This run uses the ASAP7 PDK with modified .lib files. The gates' delay, capacitance and power values were changed, so the results differ from those of the original ASAP7. The other PDK files (.lef, .gds, wire RC) are unchanged.

`config.mk`:
```
export PLATFORM = asap7
export DESIGN_NAME = cpu_run_controller
export DESIGN_NICKNAME = d
export VERILOG_FILES = /design/src/rtl/cpu_ctrl_pkg.sv /design/src/rtl/proc_clk_phase_gen.sv /design/src/rtl/cpu_run_controller.sv
export SDC_FILE = /design/constraint.sdc
export NUM_CORES = 1
export LEC_CHECK = 0
export ABC_CLOCK_PERIOD_IN_PS = 590
export BUFFER_PORTS_ARGS = -buffer_cell BUFx2_ASAP7_75t_R
export CAP_MARGIN = 20
export CORE_MARGIN = 1.2
export CORE_UTILIZATION = 54
export CORNER = TC
export DETAILED_ROUTE_END_ITERATION = 10
export GPL_TIMING_DRIVEN = 1
export HOLD_SLACK_MARGIN = 8.0
export PLACE_DENSITY_LB_ADDON = 0.15
export REMOVE_ABC_BUFFERS = 1
export SETUP_SLACK_MARGIN = 15.0
export SLEW_MARGIN = 20
export SYNTH_ARGS = -nofsm -noshare
export SYNTH_HDL_FRONTEND = slang
export SYNTH_HIERARCHICAL = 1
export SYNTH_MINIMUM_KEEP_SIZE = 0
export SYNTH_SLANG_ARGS = --single-unit
export TC_NLDM_LIB_FILES = /design/modified/asap7sc7p5t_AO_RVT_TT_nldm_211120.lib /design/modified/asap7sc7p5t_INVBUF_RVT_TT_nldm_220122.lib /design/modified/asap7sc7p5t_OA_RVT_TT_nldm_211120.lib /design/modified/asap7sc7p5t_SIMPLE_RVT_TT_nldm_211120.lib /design/modified/asap7sc7p5t_SEQ_RVT_TT_nldm_220123.lib
```
`constraint.sdc`:
```
# times in ps, capacitances in fF
create_clock -name clk -period 590 [get_ports clk]
set_input_delay 88.5 -clock clk [delete_from_list [all_inputs] [get_ports clk]]
set_output_delay 88.5 -clock clk [all_outputs]
set_load 0.5 [all_outputs]
```
`src/rtl/cpu_ctrl_pkg.sv`:
```
// Shared definitions for the CPU run/step/halt sequencer: state encodings,
// state width and the default clock-divider / reset-hold settings.
package cpu_ctrl_pkg;

   localparam int STATE_W            = 3;
   localparam int DEFAULT_DIV        = 4;
   localparam int DEFAULT_RESET_HOLD = 8;

   typedef enum logic [STATE_W-1:0] {
      ST_HOLD = 3'd0,
      ST_IDLE = 3'd1,
      ST_RUN  = 3'd2,
      ST_STEP = 3'd3,
      ST_HALT = 3'd4
   } run_state_e;

endpackage

```
`src/rtl/proc_clk_phase_gen.sv`:
```
// Divides the board clock into processor-clock periods of DIV low cycles then
// DIV high cycles; emits proc_ce at each rise and flags the last high cycle.
module proc_clk_phase_gen #(
   parameter int DIV = 4
) (
   input  logic clk,
   input  logic reset,
   input  logic en,
   output logic processor_clk,
   output logic proc_ce,
   output logic phase_end_fall
);

   localparam logic [7:0] DIV_LAST = 8'(DIV - 1);

   logic [7:0] div_cnt;
   logic       phase_last;

   assign phase_last     = (div_cnt == DIV_LAST);
   // Combinational into the FSM so the state changes on the very edge that drops processor_clk.
   assign phase_end_fall = en && processor_clk && phase_last;

   // NOTE: sequential state uses non-blocking assignments so every register samples pre-edge values.
   always_ff @(posedge clk) begin
      if (reset || !en) begin
         div_cnt       <= '0;
         processor_clk <= 1'b0;
         proc_ce       <= 1'b0;
      end else begin
         proc_ce <= phase_last && !processor_clk;
         if (phase_last) begin
            div_cnt       <= '0;
            processor_clk <= !processor_clk;
         end else begin
            div_cnt <= div_cnt + 8'd1;
         end
      end
   end

endmodule

```
`src/rtl/cpu_run_controller.sv`:
```
// Run/step/halt sequencer driving processor_clk and the CPU reset.
// Optional feature: define CYCLE_COUNTER_EN to enable the cycle_count register.
module cpu_run_controller
   import cpu_ctrl_pkg::*;
#(
   parameter int DIV        = DEFAULT_DIV,
   parameter int RESET_HOLD = DEFAULT_RESET_HOLD,
   parameter int CNT_W      = 16
) (
   input  logic               clk,
   input  logic               reset,
   input  logic               run_req,
   input  logic               step_req,
   input  logic               halt_in,
   output logic               processor_clk,
   output logic               proc_reset,
   output logic               proc_ce,
   output logic [STATE_W-1:0] state,
   output logic               halted,
   output logic [CNT_W-1:0]   cycle_count
);

   localparam logic [7:0] HOLD_LAST = 8'(RESET_HOLD);

   run_state_e state_q, state_d;
   logic [7:0] hold_cnt;
   logic       phase_en;
   logic       phase_end_fall;

   assign phase_en = (state_q == ST_RUN) || (state_q == ST_STEP);
   assign state    = state_q;

   proc_clk_phase_gen #(.DIV(DIV)) u_phase_gen (
      .clk            (clk),
      .reset          (reset),
      .en             (phase_en),
      .processor_clk  (processor_clk),
      .proc_ce        (proc_ce),
      .phase_end_fall (phase_end_fall)
   );

   // NOTE: state_d gets its default before the case so no path through this block infers a latch.
   always_comb begin
      state_d = state_q;
      case (state_q)
         ST_HOLD: if (hold_cnt == HOLD_LAST) state_d = ST_IDLE;
         ST_IDLE: begin
            if (halt_in)       state_d = ST_HALT;
            else if (run_req)  state_d = ST_RUN;
            else if (step_req) state_d = ST_STEP;
         end
         ST_RUN: begin
            if (phase_end_fall) begin
               if (halt_in)       state_d = ST_HALT;
               else if (!run_req) state_d = ST_IDLE;
            end
         end
         ST_STEP: if (phase_end_fall) state_d = halt_in ? ST_HALT : ST_IDLE;
         ST_HALT: state_d = ST_HALT;
         default: state_d = ST_HOLD;
      endcase
   end

   always_ff @(posedge clk) begin
      if (reset) begin
         state_q    <= ST_HOLD;
         hold_cnt   <= '0;
         proc_reset <= 1'b1;
         halted     <= 1'b0;
      end else begin
         state_q    <= state_d;
         proc_reset <= (state_d == ST_HOLD);
         halted     <= (state_d == ST_HALT);
         if (state_q == ST_HOLD && hold_cnt != HOLD_LAST) hold_cnt <= hold_cnt + 8'd1;
      end
   end

`ifdef CYCLE_COUNTER_EN
   always_ff @(posedge clk) begin
      if (reset)        cycle_count <= '0;
      else if (proc_ce) cycle_count <= cycle_count + 1'b1;
   end
`else
   assign cycle_count = '0;
`endif

endmodule

```
`asap7_excerpts/config.mk`:
```
# Some lines of asap7/config.mk
# The design's config.mk overrides what is set with ?=.
export DONT_USE_CELLS          = *x1p*_ASAP7* *xp*_ASAP7*
export DONT_USE_CELLS          += SDF* ICG*
export IO_PLACER_H             ?= M4
export IO_PLACER_V             ?= M5
export MIN_ROUTING_LAYER       ?= M2
export MIN_CLK_ROUTING_LAYER   ?= M4
export MAX_ROUTING_LAYER       ?= M7
```
`asap7_excerpts/tech.lef`:
```
# Some lines of asap7/lef/asap7_tech_1x_201209.lef
LAYER M2
  TYPE ROUTING ;
  DIRECTION HORIZONTAL ;
  WIDTH 0.018 ;
  PITCH 0.045 0.036 ;
END M2
LAYER M3
  TYPE ROUTING ;
  DIRECTION VERTICAL ;
  PITCH 0.036 ;
  WIDTH 0.018 ;
END M3
LAYER M4
  TYPE ROUTING ;
  DIRECTION HORIZONTAL ;
  PITCH 0.048 ;
  WIDTH 0.024 ;
END M4
LAYER M5
  TYPE ROUTING ;
  DIRECTION VERTICAL ;
  PITCH 0.048 ;
  WIDTH 0.024 ;
END M5
LAYER M6
  TYPE ROUTING ;
  DIRECTION HORIZONTAL ;
  PITCH 0.064 ;
  WIDTH 0.032 ;
END M6
LAYER M7
  TYPE ROUTING ;
  DIRECTION VERTICAL ;
  PITCH 0.064 ;
  WIDTH 0.032 ;
  TYPE ROUTING ;
  DIRECTION VERTICAL ;
END M7
# Some lines of asap7/lef/asap7sc7p5t_28_R_1x_220121a.lef
SITE asap7sc7p5t
  CLASS CORE ;
  SIZE 0.054 BY 0.270 ;
END asap7sc7p5t
```
`asap7_excerpts/setRC.tcl`:
```
# Some lines of asap7/setRC.tcl
# Resistance in kohm and capacitance in fF, per um of wire. Final timing uses extracted values instead.
set_layer_rc -layer M2 -resistance 4.62311E-02 -capacitance 1.84542E-01
set_layer_rc -layer M3 -resistance 3.63251E-02 -capacitance 1.53955E-01
set_layer_rc -layer M4 -resistance 2.03083E-02 -capacitance 1.89434E-01
set_layer_rc -layer M5 -resistance 1.93005E-02 -capacitance 1.71593E-01
set_layer_rc -layer M6 -resistance 1.18619E-02 -capacitance 1.76146E-01
set_layer_rc -layer M7 -resistance 1.25311E-02 -capacitance 1.47030E-01
set_wire_rc -signal -resistance 3.23151E-02 -capacitance 1.73323E-01
set_wire_rc -clock -resistance 5.13971E-02 -capacitance 1.44549E-01
```
`asap7_excerpts/modified/cells.lib`:
```
/* modified .lib (not the original values) */
/* An excerpt, not the whole library; the values are the modified ones that the flow read. Cells:
   for some kinds of gate, the type with the most instances after synthesis of run 1. Some cells of
   the worst setup path after synthesis of run 1 are included. Delay tables are given for some arcs
   of that path, cut to the rows and columns near its slews and loads. The other tables are samples,
   cut to their first index points. Units and nominal conditions, the same in each file, are given
   once. Other cells, attributes and tables are omitted. */
/* /design/modified/asap7sc7p5t_AO_RVT_TT_nldm_211120.lib (modified) */
library (asap7sc7p5t_AO_RVT_TT_nldm_211120) {
  delay_model : table_lookup;
  capacitive_load_unit (1,ff);
  leakage_power_unit : "1pW";
  time_unit : "1ps";
  voltage_unit : "1V";
  nom_voltage : 0.7;
  lu_table_template (delay_template_7x7_x1) {
    variable_1 : input_net_transition;
    variable_2 : total_output_net_capacitance;
  }
  cell (AO32x1_ASAP7_75t_R) {
    area : 0.11664;
    leakage_power () {
      value : 287.854;
    }
    pin (Y) {
      direction : output;
      function : "(A1 * A2 * A3) + (B1 * B2)";
      timing () {
        related_pin : "A1";
        timing_sense : positive_unate;
        timing_type : combinational;
        cell_rise (delay_template_7x7_x1) {
          index_1 ("5, 10, 20");
          index_2 ("0.72, 1.44");
          values ( \
            "29.9471, 34.914", \
            "31.6973, 36.7368", \
            "35.8494, 40.8755" \
          );
        }
      }
    }
    pin (A1) {
      direction : input;
      capacitance : 0.592831;
    }
    pin (A2) {
      direction : input;
      capacitance : 0.491909;
    }
    pin (A3) {
      direction : input;
      capacitance : 0.549086;
    }
    pin (B1) {
      direction : input;
      capacitance : 0.5228;
    }
    pin (B2) {
      direction : input;
      capacitance : 0.473337;
    }
  }
}
/* /design/modified/asap7sc7p5t_INVBUF_RVT_TT_nldm_220122.lib (modified) */
library (asap7sc7p5t_INVBUF_RVT_TT_nldm_211120) {
  lu_table_template (delay_template_7x7_x1) {
    variable_1 : input_net_transition;
    variable_2 : total_output_net_capacitance;
  }
  power_lut_template (power_template_7x7_x1) {
    variable_1 : input_transition_time;
    variable_2 : total_output_net_capacitance;
  }
  cell (BUFx2_ASAP7_75t_R) {
    area : 0.0729;
    leakage_power () {
      value : 252.388;
    }
    pin (Y) {
      direction : output;
      function : "A";
      timing () {
        related_pin : "A";
        timing_sense : positive_unate;
        timing_type : combinational;
        cell_rise (delay_template_7x7_x1) {
          index_1 ("10, 20, 40");
          index_2 ("1.44, 2.88, 5.76");
          values ( \
            "33.71, 39.5575, 50.518", \
            "39.5297, 45.4167, 56.1325", \
            "49.1798, 55.2512, 66.0788" \
          );
        }
      }
      internal_power () {
        related_pin : "A";
        rise_power (power_template_7x7_x1) {
          index_1 ("5, 10");
          index_2 ("1.44, 2.88");
          values ( \
            "0.152938, 0.160252", \
            "0.14973, 0.156437" \
          );
        }
      }
    }
    pin (A) {
      direction : input;
      capacitance : 0.587707;
    }
  }
  cell (INVx1_ASAP7_75t_R) {
    area : 0.04374;
    leakage_power () {
      value : 83.3888;
    }
    pin (Y) {
      direction : output;
      function : "!A";
      timing () {
        related_pin : "A";
        timing_sense : negative_unate;
        timing_type : combinational;
        cell_rise (delay_template_7x7_x1) {
          index_1 ("5, 10");
          index_2 ("0.72, 1.44, 2.88");
          values ( \
            "9.18651, 13.0889, 20.7154", \
            "11.5701, 15.4491, 23.0262" \
          );
        }
      }
    }
    pin (A) {
      direction : input;
      capacitance : 0.675722;
    }
  }
}
/* /design/modified/asap7sc7p5t_OA_RVT_TT_nldm_211120.lib (modified) */
library (asap7sc7p5t_OA_RVT_TT_nldm_211120) {
  lu_table_template (delay_template_7x7_x1) {
    variable_1 : input_net_transition;
    variable_2 : total_output_net_capacitance;
  }
  cell (OA211x2_ASAP7_75t_R) {
    area : 0.11664;
    pin (Y) {
      direction : output;
      function : "(A1 * B * C) + (A2 * B * C)";
      timing () {
        related_pin : "A2";
        timing_sense : positive_unate;
        timing_type : combinational;
        cell_rise (delay_template_7x7_x1) {
          index_1 ("10, 20, 40");
          index_2 ("1.44, 2.88, 5.76");
          values ( \
            "37.9905, 43.8248, 53.5501", \
            "42.2867, 48.1649, 57.8798", \
            "50.2076, 56.0069, 65.7462" \
          );
        }
      }
    }
    pin (A1) {
      direction : input;
      capacitance : 0.473449;
    }
    pin (A2) {
      direction : input;
      capacitance : 0.501401;
    }
    pin (B) {
      direction : input;
      capacitance : 0.381998;
    }
    pin (C) {
      direction : input;
      capacitance : 0.39232;
    }
  }
  cell (OAI21x1_ASAP7_75t_R) {
    area : 0.11664;
    leakage_power () {
      value : 369.824;
    }
    pin (Y) {
      direction : output;
      function : "(!A1 * !A2) + (!B)";
    }
    pin (A1) {
      direction : input;
      capacitance : 1.07903;
    }
    pin (A2) {
      direction : input;
      capacitance : 0.923922;
    }
    pin (B) {
      direction : input;
      capacitance : 1.21317;
    }
  }
}
/* /design/modified/asap7sc7p5t_SIMPLE_RVT_TT_nldm_211120.lib (modified) */
library (asap7sc7p5t_SIMPLE_RVT_TT_nldm_211120) {
  lu_table_template (delay_template_7x7_x1) {
    variable_1 : input_net_transition;
    variable_2 : total_output_net_capacitance;
  }
  power_lut_template (power_template_7x7_x1) {
    variable_1 : input_transition_time;
    variable_2 : total_output_net_capacitance;
  }
  cell (AND3x1_ASAP7_75t_R) {
    area : 0.08748;
    leakage_power () {
      value : 188.421;
    }
    pin (Y) {
      direction : output;
      function : "(A * B * C)";
      timing () {
        related_pin : "A";
        timing_sense : positive_unate;
        timing_type : combinational;
        cell_rise (delay_template_7x7_x1) {
          index_1 ("20, 40");
          index_2 ("0.72, 1.44");
          values ( \
            "32.3207, 36.933", \
            "38.3631, 43.1139" \
          );
        }
      }
      internal_power () {
        related_pin : "C";
        rise_power (power_template_7x7_x1) {
          index_1 ("5, 10");
          index_2 ("0.72, 1.44, 2.88");
          values ( \
            "0.0874963, 0.091313, 0.0954153", \
            "0.0846191, 0.0882609, 0.0923878" \
          );
        }
      }
    }
    pin (A) {
      direction : input;
      capacitance : 0.678218;
    }
    pin (B) {
      direction : input;
      capacitance : 0.635967;
    }
    pin (C) {
      direction : input;
      capacitance : 0.635133;
    }
  }
  cell (NAND2x1_ASAP7_75t_R) {
    area : 0.08748;
    leakage_power () {
      value : 133.204;
    }
    pin (Y) {
      direction : output;
      function : "(!A) + (!B)";
      timing () {
        related_pin : "A";
        timing_sense : negative_unate;
        timing_type : combinational;
        cell_rise (delay_template_7x7_x1) {
          index_1 ("5, 10");
          index_2 ("0.72, 1.44, 2.88");
          values ( \
            "15.6694, 20.1454, 28.8754", \
            "18.2597, 22.8825, 31.5835" \
          );
        }
      }
    }
    pin (A) {
      direction : input;
      capacitance : 1.21793;
    }
    pin (B) {
      direction : input;
      capacitance : 1.21811;
    }
  }
  cell (NOR2x1_ASAP7_75t_R) {
    area : 0.08748;
    leakage_power () {
      value : 144.431;
    }
    pin (Y) {
      direction : output;
      function : "(!A * !B)";
    }
    pin (A) {
      direction : input;
      capacitance : 1.12152;
    }
    pin (B) {
      direction : input;
      capacitance : 1.13924;
    }
  }
  cell (NOR3x1_ASAP7_75t_R) {
    area : 0.16038;
    pin (Y) {
      direction : output;
      function : "(!A * !B * !C)";
      timing () {
        related_pin : "C";
        timing_sense : negative_unate;
        timing_type : combinational;
        cell_fall (delay_template_7x7_x1) {
          index_1 ("20, 40");
          index_2 ("0.72, 1.44");
          values ( \
            "23.2696, 26.8798", \
            "31.3659, 35.7975" \
          );
        }
      }
    }
    pin (A) {
      direction : input;
      capacitance : 1.47374;
    }
    pin (B) {
      direction : input;
      capacitance : 1.4316;
    }
    pin (C) {
      direction : input;
      capacitance : 1.38342;
    }
  }
  cell (OR3x1_ASAP7_75t_R) {
    area : 0.08748;
    leakage_power () {
      value : 178.804;
    }
    pin (Y) {
      direction : output;
      function : "(A) + (B) + (C)";
      timing () {
        related_pin : "A";
        timing_sense : positive_unate;
        timing_type : combinational;
        cell_rise (delay_template_7x7_x1) {
          index_1 ("5, 10");
          index_2 ("0.72, 1.44, 2.88");
          values ( \
            "18.7596, 23.0746, 31.2748", \
            "21.1224, 25.4292, 33.6423" \
          );
        }
      }
    }
    pin (A) {
      direction : input;
      capacitance : 0.786707;
    }
    pin (B) {
      direction : input;
      capacitance : 0.735572;
    }
    pin (C) {
      direction : input;
      capacitance : 0.735953;
    }
  }
  cell (TIELOx1_ASAP7_75t_R) {
    area : 0.04374;
    leakage_power () {
      value : 2.26816;
    }
    pin (L) {
      direction : output;
      function : "0";
    }
  }
  cell (XOR2x2_ASAP7_75t_R) {
    area : 0.16038;
    leakage_power () {
      value : 411.587;
    }
    pin (Y) {
      direction : output;
      function : "(A * !B) + (!A * B)";
      timing () {
        related_pin : "A";
        timing_sense : positive_unate;
        timing_type : combinational;
        when : "!B";
        cell_rise (delay_template_7x7_x1) {
          index_1 ("5, 10");
          index_2 ("1.44, 2.88");
          values ( \
            "25.981, 30.3872", \
            "27.3415, 31.7448" \
          );
        }
      }
    }
    pin (A) {
      direction : input;
      capacitance : 0.920837;
    }
    pin (B) {
      direction : input;
      capacitance : 0.972031;
    }
  }
}
/* /design/modified/asap7sc7p5t_SEQ_RVT_TT_nldm_220123.lib (modified) */
library (asap7sc7p5t_SEQ_RVT_TT_nldm_220123) {
  lu_table_template (delay_template_7x7) {
    variable_1 : input_net_transition;
    variable_2 : total_output_net_capacitance;
  }
  power_lut_template (passive_power_template_7x1) {
    variable_1 : input_transition_time;
  }
  cell (DFFHQNx1_ASAP7_75t_R) {
    area : 0.2916;
    leakage_power () {
      value : 562.856;
    }
    pin (QN) {
      direction : output;
      function : "IQN";
      timing () {
        related_pin : "CLK";
        timing_sense : non_unate;
        timing_type : rising_edge;
        cell_rise (delay_template_7x7) {
          index_1 ("5, 10, 20");
          index_2 ("2.88, 5.76");
          values ( \
            "107.451, 131.405", \
            "110.57, 134.52", \
            "116.436, 140.388" \
          );
        }
      }
    }
    pin (CLK) {
      direction : input;
      capacitance : 0.460494;
      internal_power () {
        when : "(!D * !QN)";
        fall_power (passive_power_template_7x1) {
          index_1 ("5, 10, 20");
          values ( \
            "0.384471, 0.382171, 0.378219" \
          );
        }
      }
    }
    pin (D) {
      direction : input;
      capacitance : 0.542057;
    }
    ff (IQN,IQNN) {
      clocked_on : "CLK";
      next_state : "!D";
    }
  }
}
```
The following results are with the modified .lib, not the original.
======== Yosys cells after proc, flatten, opt, wreduce, memory -nomap -nowiden ========
Cells that the tools add are included.
storage, ports and cells
  register bits ........................... 23
  input port bits ......................... 5
  output and inout bits ................... 23
  logic and storage cells ................. 38
operators by class
  add/sub/neg operators ................... 2
  equality and inequality tests ........... 8
  muxes and demuxes ....................... 10
  reductions and logical operators ........ 11
operators with widths
  kind                                                    number
  2-to-1 mux 3 bit                                        9
  adder 8 x 1 -> 8 bit (second input constant)            2
  case mux 3 bit (5 select lines)                         1
  equality test 8 x 2 -> 1 bit (second input constant)    1
  equality test 8 x 4 -> 1 bit (second input constant)    1
  inequality test 8 x 4 -> 1 bit (second input constant)  1
  equality test 3 x 2 -> 1 bit (second input constant)    2
  equality test 3 bit (second input constant)             2
  logical NOT 3 bit                                       2
  logical AND 1 bit                                       4
  equality test 3 x 1 -> 1 bit (second input constant)    1
  logical NOT 1 bit                                       2
  logical OR 1 bit                                        2
  OR reduction 2 bit                                      1

======== Longest topological paths before layout ========
Gate-level depths: netlist of run 1.
  word-level depth ........................ 7
  mapped depth ............................ 9
  depth with buffers taken out ............ 7

======== Cells and area by module ========
The synthesis of run 1 kept the hierarchy.
modules (own cells, without submodules)
  module              instances  cells each  area an instance (um^2)  sequential area each (um^2)
  cpu_run_controller  1          83          10.104                   3.499
  proc_clk_phase_gen  1          49          6.809                    2.916

======== Worst setup path after synthesis of run 1 ========
No wires, ideal clock.
  path kind ............................... register to register
  start ................................... reg u_phase_gen.div_cnt[2]
  end ..................................... reg proc_reset
  arrival time ............................ 427.3 ps
  required time ........................... 574.5 ps
  setup slack ............................. 147.2 ps
  cell stages (with the launch flop) ...... 9
  period minus slack after synthesis ...... 442.8 ps
  path through ............................ DFFHQNx1 > AND4x1 > AND3x1 > AND3x1 > AND2x2 > OA211x2 > OA21x2 > BUFx2 > NOR3x1
on the way
  word-level cells in the longest chain between the ends .. 5
  elaborated cells between the ends (all ways) .. 6
ends and longest elaborated chain
  element                                     RTL line                                            source
  start: declaration                          proc_clk_phase_gen.sv:16                            logic [7:0] div_cnt;
  start signal: assignment                    proc_clk_phase_gen.sv:35                            div_cnt <= div_cnt + 8'd1;
  equality test 8 x 2 -> 1 bit (*)            proc_clk_phase_gen.sv:19                            assign phase_last = (div_cnt == DIV_LAST);
  logical AND 1 bit (*)                       proc_clk_phase_gen.sv:21                            assign phase_end_fall = en && processor_clk && phase_last;
  net phase_end_fall                          cpu_run_controller.sv:28                            logic phase_end_fall;
  2-to-1 mux 3 bit, on equally long branches  cpu_run_controller.sv:58, cpu_run_controller.sv:53
  case mux 3 bit (5 select lines) (*)         cpu_run_controller.sv:45                            case (state_q)
  logical NOT 3 bit (*)                       cpu_run_controller.sv:72                            proc_reset <= (state_d == ST_HOLD);
  end signal: assignment                      cpu_run_controller.sv:72
  end: declaration                            cpu_run_controller.sv:16                            output logic proc_reset,
The timed path passes the listed nets; every way through them passes the cells marked *.
A chain may end at the register's enable or synchronous reset.

======== Worst setup path after layout of run 1 ========
Same ends and word-level chain as after synthesis.

======== Cells and area after synthesis of run 1, for the excerpt's cell types ========
cells by type
  cell                           number  area (um^2)
  DFFHQNx1                       22      6.415
  BUFx2                          19      1.385
  AND3x1                         13      1.137
  INVx1                          11      0.481
  OAI21x1                        6       0.700
  NAND2x1                        6       0.525
  OR3x1                          5       0.437
  XOR2x2                         4       0.642
  OA211x2                        4       0.467
  NOR2x1                         4       0.350
  AO32x1                         2       0.233
  NOR3x1                         1       0.160
  TIELOx1                        1       0.044
  types not in the excerpt (19)  34      3.937
  all cells                      132     16.913

======== Cell delays on the worst setup path before layout of run 1 ========
No wires, ideal clock.
launch
  path kind ............................... register to register
  clock arrival at the launching flip-flop .. 0.0 ps
arcs
  cell      arc        edge in and out  input transition (ps)  fanout  output load (fF)  arc delay (ps)  arrival at the output (ps)
  DFFHQNx1  CLK to QN  rise to rise     0.0                    6       5.11              122.9           122.9
  AND4x1    B to Y     rise to rise     99.8                   2       1.97              63.6            186.5
  AND3x1    A to Y     rise to rise     33.4                   2       1.27              40.0            226.5
  AND3x1    C to Y     rise to rise     22.7                   3       2.24              41.8            268.3
  AND2x2    B to Y     rise to rise     32.5                   1       0.50              30.9            299.2
  OA211x2   A2 to Y    rise to rise     10.5                   1       0.53              34.5            333.7
  OA21x2    A1 to Y    rise to rise     17.6                   1       0.59              32.3            366.0
  BUFx2     A to Y     rise to rise     14.4                   2       1.86              38.0            404.0
  NOR3x1    C to Y     rise to fall     22.3                   1       0.54              23.3            427.3
end of the path
  arrival time ............................ 427.3 ps
  required time ........................... 574.5 ps
  setup slack ............................. 147.2 ps

The following results are with the modified .lib, not the original.
==> results.md, run 1 <==
- CTS clk-pin slew, worst paths: approximately 63 ps
- Fraction of final layout cells with drive strength greater than 1: 30.71%
- P&R area growth vs syn: 6.895%
- Die Width: 7.996 um
- Pin count of the biggest net entering global routing: 12
- Post-CTS Resized: 0
- Status: finished clean
- Die area: 63.94 sq um
- FFs w/ async S/R, synth: 0%
- Drt via density: between 5 and 6
- Final hold violations: 0
- Core footprint: 29.74 sq um
- Critical path class: register to register
- F_max: 2082 MHz
- Global-route wire length before repair: ~440 um
- Sw Share: between 20 and 30%
- Most common cell in the netlist: DFFHQNx1
- Area of the multi-input gates: between 8 and 9 sq um
- Final Slew Violations: 0
- Synth warnings: 33
- Nets: between 100 and 150
- Residual DRC: 0
- # IOs: 28
- ANT nets after route: 0
- Syn_area_per_cell: approximately 0.13 sq um
- Std-Cell Rows: 20
- CTS tree: built
- Worst Hold Class: input pin to register
- Vias post-DR: 1070
- Max-slew headroom: about half
- P_leak: around 33 nW
- Setup TNS: 0 ps
- Crit-path max FO: 6
- DP HPWL: roughly 210 um
- Crit path DAT: about 540 ps
- Clk_skew: between 7 and 8 ps
- Root Driver: BUFx2
- Peak supply drop: 1556 uV
- Port Buffer Count: 11
- Clock Sinks: 22
- Number of fill cells: ~170
- Final wirelength: ~260 um
- Worst EP required: between 600 and 700 ps
- Drt first pass iters: 2
- Post-synth cell types: 32
- Post-synth top area cell: DFFHQNx1
- Final GP Congestion: 0.4629
- Commonest register cell after synthesis: DFFHQNx1
- Reg power frac: between 50% and 60%
- Crit path time final: 480.3 ps
- Clock Power Share: 32.9%
- Ant diodes: 0
- Sequential area share after synthesis: about 38%
- #FFs+latches synth: 22
- CTS HTree Levels: 1
- All-Layer GR Usage: 5.033%
- Share of the synthesized area in the top cell type: between 30% and 40%
- Part of the cycle the worst path needs: approximately 81%
- RSZ-0062 raised after global routing: no
- Gr ovfl total: 0
- Max Cap Viol: 0
- CP startpoint kind: register
- Setup violators final: 0
- Number of global-route vias before repair: slightly above 1000
- PwrDens: around 2900 mW/mm^2
- Worst-Margin Slew: 162.8 ps
- Routed len/inst: between 1 and 1.5 um
- Register Area: between 6 and 7 sq um
- Combinational power share: 8.4%
- Initial core utilization: 56.86%
- Synth cell count leaders: DFFHQNx1, BUFx2, AND3x1, INVx1, AND2x2
- Longest Clk Path Bufs: 2
- Switching power: around 0.016 mW
- Final hold slack: about 27 ps
- Worst-skew pair later-pin latency: between 80 and 90 ps
- Die Y-Extent: around 8.0 um
- DRT iter0 DRCs: 34
- Synth area leaders: DFFHQNx1, BUFx2, AND3x1
- Post-CTS setup buffers: 0
- Instance count of the mapped netlist: approximately 130
- Cts hold-fix bufs: 0
- Setup crit end kind: register
- Total CTS buffers: 3
- Area of the mapped netlist: around 17 sq um
- Pint: between 0.03 and 0.04 mW
## layer usage
metal	vias to the layer above	wire, um	part of all wire (%)	track usage (%)
M7	-	0	0	0
M3	66	114	44	9.250
M1	436	-	-	-
M4	12	25	9.6	1.984
M2	556	109	42	11.54
M5	0	11	4.2	1.905
M6	0	0	0	0
## layout by cell type (no fill, tap or decap), types with 2 or more instances in the layout
cell type,Yosys,final
XOR2x2,4,4
OR5x1,3,3
INVx1,11,11
NAND2x1,6,6
OAI21x1,6,6
DFFHQNx1,22,22
BUFx2,19,14
AND4x1,4,4
OA211x2,4,4
OR3x1,5,5
AND3x1,13,13
NOR2x1,4,4
TIELOx1,1,16
AND2x2,9,9
OR2x2,2,2
AO32x1,2,2
## worst max-delay path: stages, from the launching register on
cell,delay (ps)
DFFHQNx1,156
AND4x1,66
AND3x1,41
AND3x1,44
NOR2x1,25
AO32x1,60
OA31x2,41
NOR3x1,21
## state kept, by name (all words and copies together), names as in the netlist
register                   count
hold_cnt                       8
u_phase_gen/div_cnt            8
state                          2
halted                         1
proc_reset                     1
u_phase_gen/proc_ce            1
u_phase_gen/processor_clk      1
## final timing paths
check | slack (ps) | cells after the start | from | to
max | 110 | 7 | u_phase_gen/div_cnt[2]$_SDFF_PP0_ | proc_reset$_SDFF_PP1_
min | 27 | 3 | reset | u_phase_gen/div_cnt[1]$_SDFF_PP0_
max reg2reg | 110 | 7 | u_phase_gen/div_cnt[2]$_SDFF_PP0_ | proc_reset$_SDFF_PP1_
min reg2reg | 103 | 1 | u_phase_gen/processor_clk$_SDFFE_PP0P_ | u_phase_gen/proc_ce$_SDFF_PP0_
## final cells by class
class	instances	area share [%]
inverters	12	2.984
repair buffers	11	4.435
tie cells	16	3.871
flip-flops and latches	22	35.48
well taps	40	6.452
clock buffers	3	1.210
multi-input cells	76	45.56
## power by group through the flow
stage                     clock (mW)  sequential [mW]  combinational [mW]
after floorplan                    0           0.0318             0.00338
after global placement             0           0.0319             0.00415
after detailed placement           0           0.0319             0.00419
after CTS                     0.0176           0.0306             0.00422
after global routing          0.0187           0.0307             0.00469
final                         0.0171           0.0306             0.00436
## metrics by stage
step / cell area (sq um) / setup slack, ps / utilization [%] / instances / power, mW
floorplan: 15.89 / 144.4 / - / 126 / 0.03521
global placement: 17.86 / 130.6 / 60.05 / 177 / 0.03610
detailed placement: 17.86 / 121.7 / 60.05 / 177 / 0.03610
CTS: 18.08 / 110.6 / 60.78 / 180 / 0.05243
global route: 18.08 / 95.17 / 60.78 / 180 / 0.05406
finish: 18.08 / 109.7 / 60.78 / 180 / 0.05208
## kinds of logic (layout without fill, tap and decap cells)
family,count (synthesis),count (layout),synth area share (%)
other,1,16,0.2586
AOI/OAI and AO/OA,17,17,12.76
and+or+nand+nor,54,54,31.21
xor gates and xnor gates,5,5,4.741
DFF,22,22,37.93
buffers and inverters,33,26,13.10
Power figures use the tool's default switching activity.
==> run 2, diff against run 1 <==
- ABC_CLOCK_PERIOD_IN_PS: 590 -> 386
- CORE_UTILIZATION: 54 -> 49
- clock period: 590 -> 386 ps (I/O delays scaled with it)
The following results are with the modified .lib, not the original.
==> results.md, run 2 (synthesized netlist as in run 1, its figures left out) <==
- CTS HTree Levels: 1 (unchanged)
- Peak supply drop: 2444 uV (+57%)
- DP HPWL: 225.4 um (+5.9%)
- Core footprint: 33.07 sq um (+11%)
- Clock Sinks: 22 (unchanged)
- Total CTS buffers: 3 (unchanged)
- Design area: 20.82 sq um (+15%)
- Gr ovfl total: 0 (unchanged)
- Final hold violations: 0 (unchanged)
- Residual DRC: 0 (unchanged)
- Fraction of final layout cells with drive strength greater than 1: 44.91% (+14 points)
- Worst-skew pair later-pin latency: 88 ps (about the same)
- Util after Layout: 62.96% (+2.2 points)
- Max-slew headroom: 65.63% (+17 points)
- F_max: 2403 MHz (+15%)
- P&R area growth vs syn: 23.10%
- Setup TNS: -177.8 ps (-177.8 ps)
- M2 Routed Length: 129 um (+18%)
- Violated checks: negative setup slack
- CTS clk-pin slew, worst paths: 61 ps (-2 ps)
- Routed len/inst: 1.359 um (-6.3%)
- Pint: 0.05637 mW (+54%)
- Max Cap Viol: 0 (unchanged)
- Most frequent cells in the layout: BUFx3, DFFHQNx1, TIELOx1
- Crit path time final: 416.1 ps (-64.15 ps)
- Drt first pass iters: 2 (unchanged)
- Crit-path max FO: 4 (-2)
- Part of the cycle the worst path needs: 107.8% (+26 points)
- Register Area: 6.430 sq um (+0.23%)
- RSZ-0062 raised after global routing: yes
- Die Width: 8.275 um (+3.5%)
- Power Total: 0.07996 mW (+54%)
- Worst Hold Class: input pin to register
- Final cell count without fillers: 209 (+16%)
- Combinational power share: 9.6% (+1.2 points)
- Setup crit end kind: register
- Longest Clk Path Bufs: 2 (unchanged)
- Status: complete, but fails checks
- Commonest non-fill, non-tap cell in the layout: BUFx3
- Clk_skew: 7.281 ps (-0.4443 ps)
- Vias post-DR: 1126 (+5.2%)
- Die Y-Extent: 8.275 um (+3.5%)
- Final GP Congestion: 0.5043 (+8.9%)
- Worst-Margin Slew: 110.0 ps (-52.84 ps)
- DRT iter0 DRCs: 11 (-68%)
- Setup violators final: 9 (+9)
- Sw Share: 29.44% (-0.34 points)
- Inst Count DP: 199 (+12%)
- Placed cell areas: 19.67 sq um (+10%)
- M4 WL post-DR: 20 um (-20%)
- Clock Power Share: 32.2% (-0.7 points)
- CTS tree: built
- P_leak: 45.15 nW (+36%)
- Number of fill cells: 183 (+5.8%)
- Switching power: 0.02354 mW (+52%)
- CP startpoint kind: register
- Reg power frac: 58.2% (-0.6 points)
- Drt via density: 5.388 (-9.4%)
- Std-Cell Rows: 21 (+5.0%)
- Slack of the critical path: -30.13 ps (-139.8 ps)
- Worst EP required: 457 ps (-196 ps)
- Post-placement setup slack: -26.14 ps (-147.8 ps)
- Initial core utilization: 51.15% (-5.7 points)
- # IOs: 28 (unchanged)
- All-Layer GR Usage: 5.350% (+0.32 points)
- Area of the multi-input gates: 8.311 sq um (+0.88%)
- Final wirelength: 284 um (+8.8%)
- PwrDens: 3840 mW/mm^2 (+33%)
- Critical path class: register to register
- Pin count of the biggest net entering global routing: 12 (unchanged)
- Nets: 174 (+18%)
- Root Driver: BUFx2
- Ant diodes: 0 (unchanged)
- Die area: 68.48 sq um (+7.1%)
- Crit path DAT: 487 ps (-57 ps)
- Global-route wire length before repair: 466 um (+5.9%)
- Final hold slack: 27.79 ps (+0.6661 ps)
- Final Slew Violations: 0 (unchanged)
- Number of global-route vias before repair: 1112 (+8.2%)
- Routed wl M3: 126 um (+11%)
- Port Buffer Count: 11 (unchanged)
- ANT nets after route: 0 (unchanged)
## run 2: cell count changes in the layout (fill, tap and decap cells not counted), moves of 2 or more
| cell | delta |
|---|---|
| BUFx6f | +2 |
| BUFx3 | +28 |
| INVx3 | +2 |
| BUFx2 | -3 |
| INVx1 | -3 |
## run 2: worst paths after layout
path | from | to | slack (ps) | depth (start not counted)
worst max-delay path | state[1]$_SDFF_PP0_ | proc_reset$_SDFF_PP1_ | -30 | 7
worst min-delay path | reset | u_phase_gen/div_cnt[1]$_SDFF_PP0_ | 28 | 4
worst max register to register | state[1]$_SDFF_PP0_ | proc_reset$_SDFF_PP1_ | -30 | 7
worst min register to register | u_phase_gen/processor_clk$_SDFFE_PP0P_ | u_phase_gen/proc_ce$_SDFF_PP0_ | 111 | 1
## run 2: final cells by class
cell class              count  area share (%)
repair buffers             38           15.97
flip-flops and latches     22           30.88
tie cells                  16           3.361
multi-input cells          76           39.92
clock buffers               3           1.050
inverters                  12           2.941
well taps                  42           5.882
## run 2: repair_timing
action / 4_1_cts / 5_1_grt
hold endpoints to repair: 2 / 0
endpoints found under the setup margin: 13 / 18
hold buffers: 1 / 0
setup buffers: 1 / 5
gates resized for setup: 10 / 4
gates cloned: 0 / 0
pin swaps: 3 / 3
## run 2: power by group through the flow
| stage | clock network (mW) | registers, mW | logic, mW |
|---|---|---|---|
| finish | 0.0258 | 0.0465 | 0.00765 |
| global route | 0.0279 | 0.0467 | 0.00823 |
| CTS | 0.0264 | 0.0465 | 0.00738 |
| detailed placement | 0 | 0.0486 | 0.00715 |
| global placement | 0 | 0.0485 | 0.00707 |
| floorplan | 0 | 0.0486 | 0.00515 |
## run 2: metal layers
metal  GRT usage, %  share of wire (%)  vias to the layer above
M1                -                  -                      490
M2            11.91                 45                      574
M3            10.17                 44                       50
M4            2.072                7.0                       12
M5            1.961                2.8                        0
M6                0                  0                        0
M7                0                  0                        -
## run 2: critical path, stage by stage, from the launching register on
cell and delay (ps):
DFFHQNx2 158, INVx2 31, AND2x2 36, AND3x2 42, NOR2x1 23, AO32x1 46
OA31x2 41, NOR3x1 21
==> run 3, diff against run 2 <==
- ABC_CLOCK_PERIOD_IN_PS: 386 -> 340
- clock period: 386 -> 340 ps (I/O delays scaled with it)
The following results are with the modified .lib, not the original.
==> results.md, run 3 (synthesized netlist as in run 1, its figures left out) <==
- Pin count of the biggest net entering global routing: 13 (+1)
- DRT iter0 DRCs: 31 (+20)
- Worst-skew pair later-pin latency: 89 ps (about the same)
- Switching power: 0.02852 mW (+21%)
- Final Slew Violations: 0 (unchanged)
- Peak supply drop: 3646 uV (+49%)
- Crit path time final: 417.7 ps (+1.551 ps)
- Pint: 0.07324 mW (+30%)
- Routed len/inst: 1.399 um (+3.0%)
- FF-to-FF End: hold_cnt[6]$_SDFFE_PP0P_
- Crit path DAT: 485 ps (-3 ps)
- Initial core utilization: 51.15% (unchanged)
- Number of fill cells: 154 (-16%)
- Clock Power Share: 38.7% (+6.5 points)
- ANT nets after route: 0 (unchanged)
- Hold EP: u_phase_gen/div_cnt[1]$_SDFF_PP0_
- Clock Sinks: 22 (unchanged)
- M2 Routed Length: 129 um (unchanged)
- Port Buffer Count: 11 (unchanged)
- Final cell count without fillers: 223 (+6.7%)
- Area of the multi-input gates: 8.588 sq um (+3.3%)
- Post-placement setup slack: -73.65 ps (-47.51 ps)
- All-Layer GR Usage: 5.776% (+0.43 points)
- Setup crit end kind: register
- Final wirelength: 312 um (+9.9%)
- Root Driver: BUFx2
- Status: complete, but fails checks
- Combinational power share: 9.5% (about the same)
- Worst EP required: 407 ps (-50 ps)
- Setup TNS: -989.2 ps (-811.4 ps)
- Reg power frac: 51.9% (-6.3 points)
- Die area: 68.48 sq um (unchanged)
- Most frequent cells in the layout: BUFx3, DFFHQNx1, TIELOx1
- Total CTS buffers: 3 (unchanged)
- Nets: 187 (+7.5%)
- Residual DRC: 0 (unchanged)
- R2R cell count: 6 (-1)
- Util after Layout: 68.83% (+5.9 points)
- Drt via density: 5.516 (+2.4%)
- Setup violators final: 25 (+16)
- CP startpoint kind: register
- PwrDens: 4473 mW/mm^2 (+16%)
- Part of the cycle the worst path needs: 122.8% (+15 points)
- Drt first pass iters: 2 (unchanged)
- CP startpoint: state[0]$_SDFF_PP0_
- DP HPWL: 245.5 um (+8.9%)
- Core footprint: 33.07 sq um (unchanged)
- Sw Share: 28.01% (-1.4 points)
- Violated checks: negative setup slack
- Longest Clk Path Bufs: 2 (unchanged)
- Number of global-route vias before repair: 1245 (+12%)
- Max-slew headroom: 66.80% (+1.2 points)
- P&R area growth vs syn: 34.57%
- Reg2reg start: state[0]$_SDFF_PP0_
- Clk_skew: 7.649 ps (+0.3678 ps)
- Worst-Margin Slew: 106.2 ps (-3.741 ps)
- Fraction of final layout cells with drive strength greater than 1: 49.72% (+4.8 points)
- Final hold violations: 0 (unchanged)
- Final hold slack: 17.26 ps (-10.53 ps)
- CTS tree: built
- M4 WL post-DR: 25 um (+25%)
- Critical path class: register to register
- Die Y-Extent: 8.275 um (unchanged)
- F_max: 2394 MHz (-0.37%)
- Vias post-DR: 1230 (+9.2%)
- Routed wl M3: 150 um (+19%)
- Commonest non-fill, non-tap cell in the layout: BUFx3
- Die Width: 8.275 um (unchanged)
- RSZ-0062 raised after global routing: yes
- Final GP Congestion: 0.5045 (about the same)
- Std-Cell Rows: 21 (unchanged)
- Gr ovfl total: 0 (unchanged)
- Register Area: 6.430 sq um (unchanged)
- Slack of the critical path: -77.69 ps (-47.55 ps)
- Hold_sp: reset
- # IOs: 28 (unchanged)
- CTS HTree Levels: 1 (unchanged)
- Hold Path Depth: 4 (unchanged)
- P_leak: 53.40 nW (+18%)
- Inst Count DP: 205 (+3.0%)
- CTS clk-pin slew, worst paths: 66 ps (+5 ps)
- Max Cap Viol: 0 (unchanged)
- Crit-path max FO: 5 (+1)
- Worst Hold Class: input pin to register
- Global-route wire length before repair: 514 um (+10%)
- R2R setup slack: -78 ps (-48 ps)
- Ant diodes: 0 (unchanged)
[run 3: cell count changes in the layout (fill, tap and decap cells not counted), moves of 2 or more]
cell    previous run  this run
NOR2x2             0         2
BUFx3             28        36
NOR2x1             4         2
BUFx6f             2         8
[run 3: through the flow]
stage,total power [mW],instance area (sq um)
2_1_floorplan,0.06107,15.89
3_3_place_gp,0.06365,20.19
3_5_place_dp,0.06397,20.19
4_1_cts,0.1023,22.18
5_1_grt,0.1054,22.76
6_report,0.1018,22.76
[run 3: cell type report]
type,count,share of cell area [%]
Sequential cell,22,28.25
Timing Repair Buffer,51,21.20
Multi-Input combinational cell,76,37.73
Inverter,12,2.627
Tap cell,42,5.381
Tie cell,16,3.075
Clock buffer,4,1.730
[run 3: layer usage]
layer	part of all wire (%)	track usage, %
M3	48	11.84
M2	41	12.41
M6	0	0
M7	0	0
M4	8.0	2.255
M5	1.9	1.455
[run 3: worst max-delay path, stage by stage, from the launching register on]
cell      delay (ps)
DFFHQNx1         122
BUFx3             54
NAND3x2           18
OR5x1             68
OR3x2             67
BUFx3             48
AOI21x1           17
[run 3: worst max path at each step]
stage               depth (start not counted)                       end  slack, ps
global route                                3                  state[1]        -87
global placement                            5  hold_cnt[6]$_SDFFE_PP0P_        -69
finish                                      6  hold_cnt[6]$_SDFFE_PP0P_        -78
detailed placement                          5  hold_cnt[6]$_SDFFE_PP0P_        -74
CTS                                         3                  state[1]        -81
floorplan                                   5  hold_cnt[7]$_SDFFE_PP0P_       -106
[run 3: power by group through the flow]
stage / combinational, mW / clock [mW] / sequential (mW)
floorplan: 0.00585 / 0 / 0.0552
global placement: 0.00864 / 0 / 0.0550
detailed placement: 0.00890 / 0 / 0.0551
CTS: 0.00937 / 0.0401 / 0.0528
global route: 0.0102 / 0.0422 / 0.0530
finish: 0.00964 / 0.0394 / 0.0528
[run 3: repair_timing]
item,in CTS,in global routing
pin swaps,11,7
hold buffers,1,0
setup buffers,10,4
endpoints found under the hold margin,3,0
endpoints found under the setup margin,25,26
resized for setup,15,12
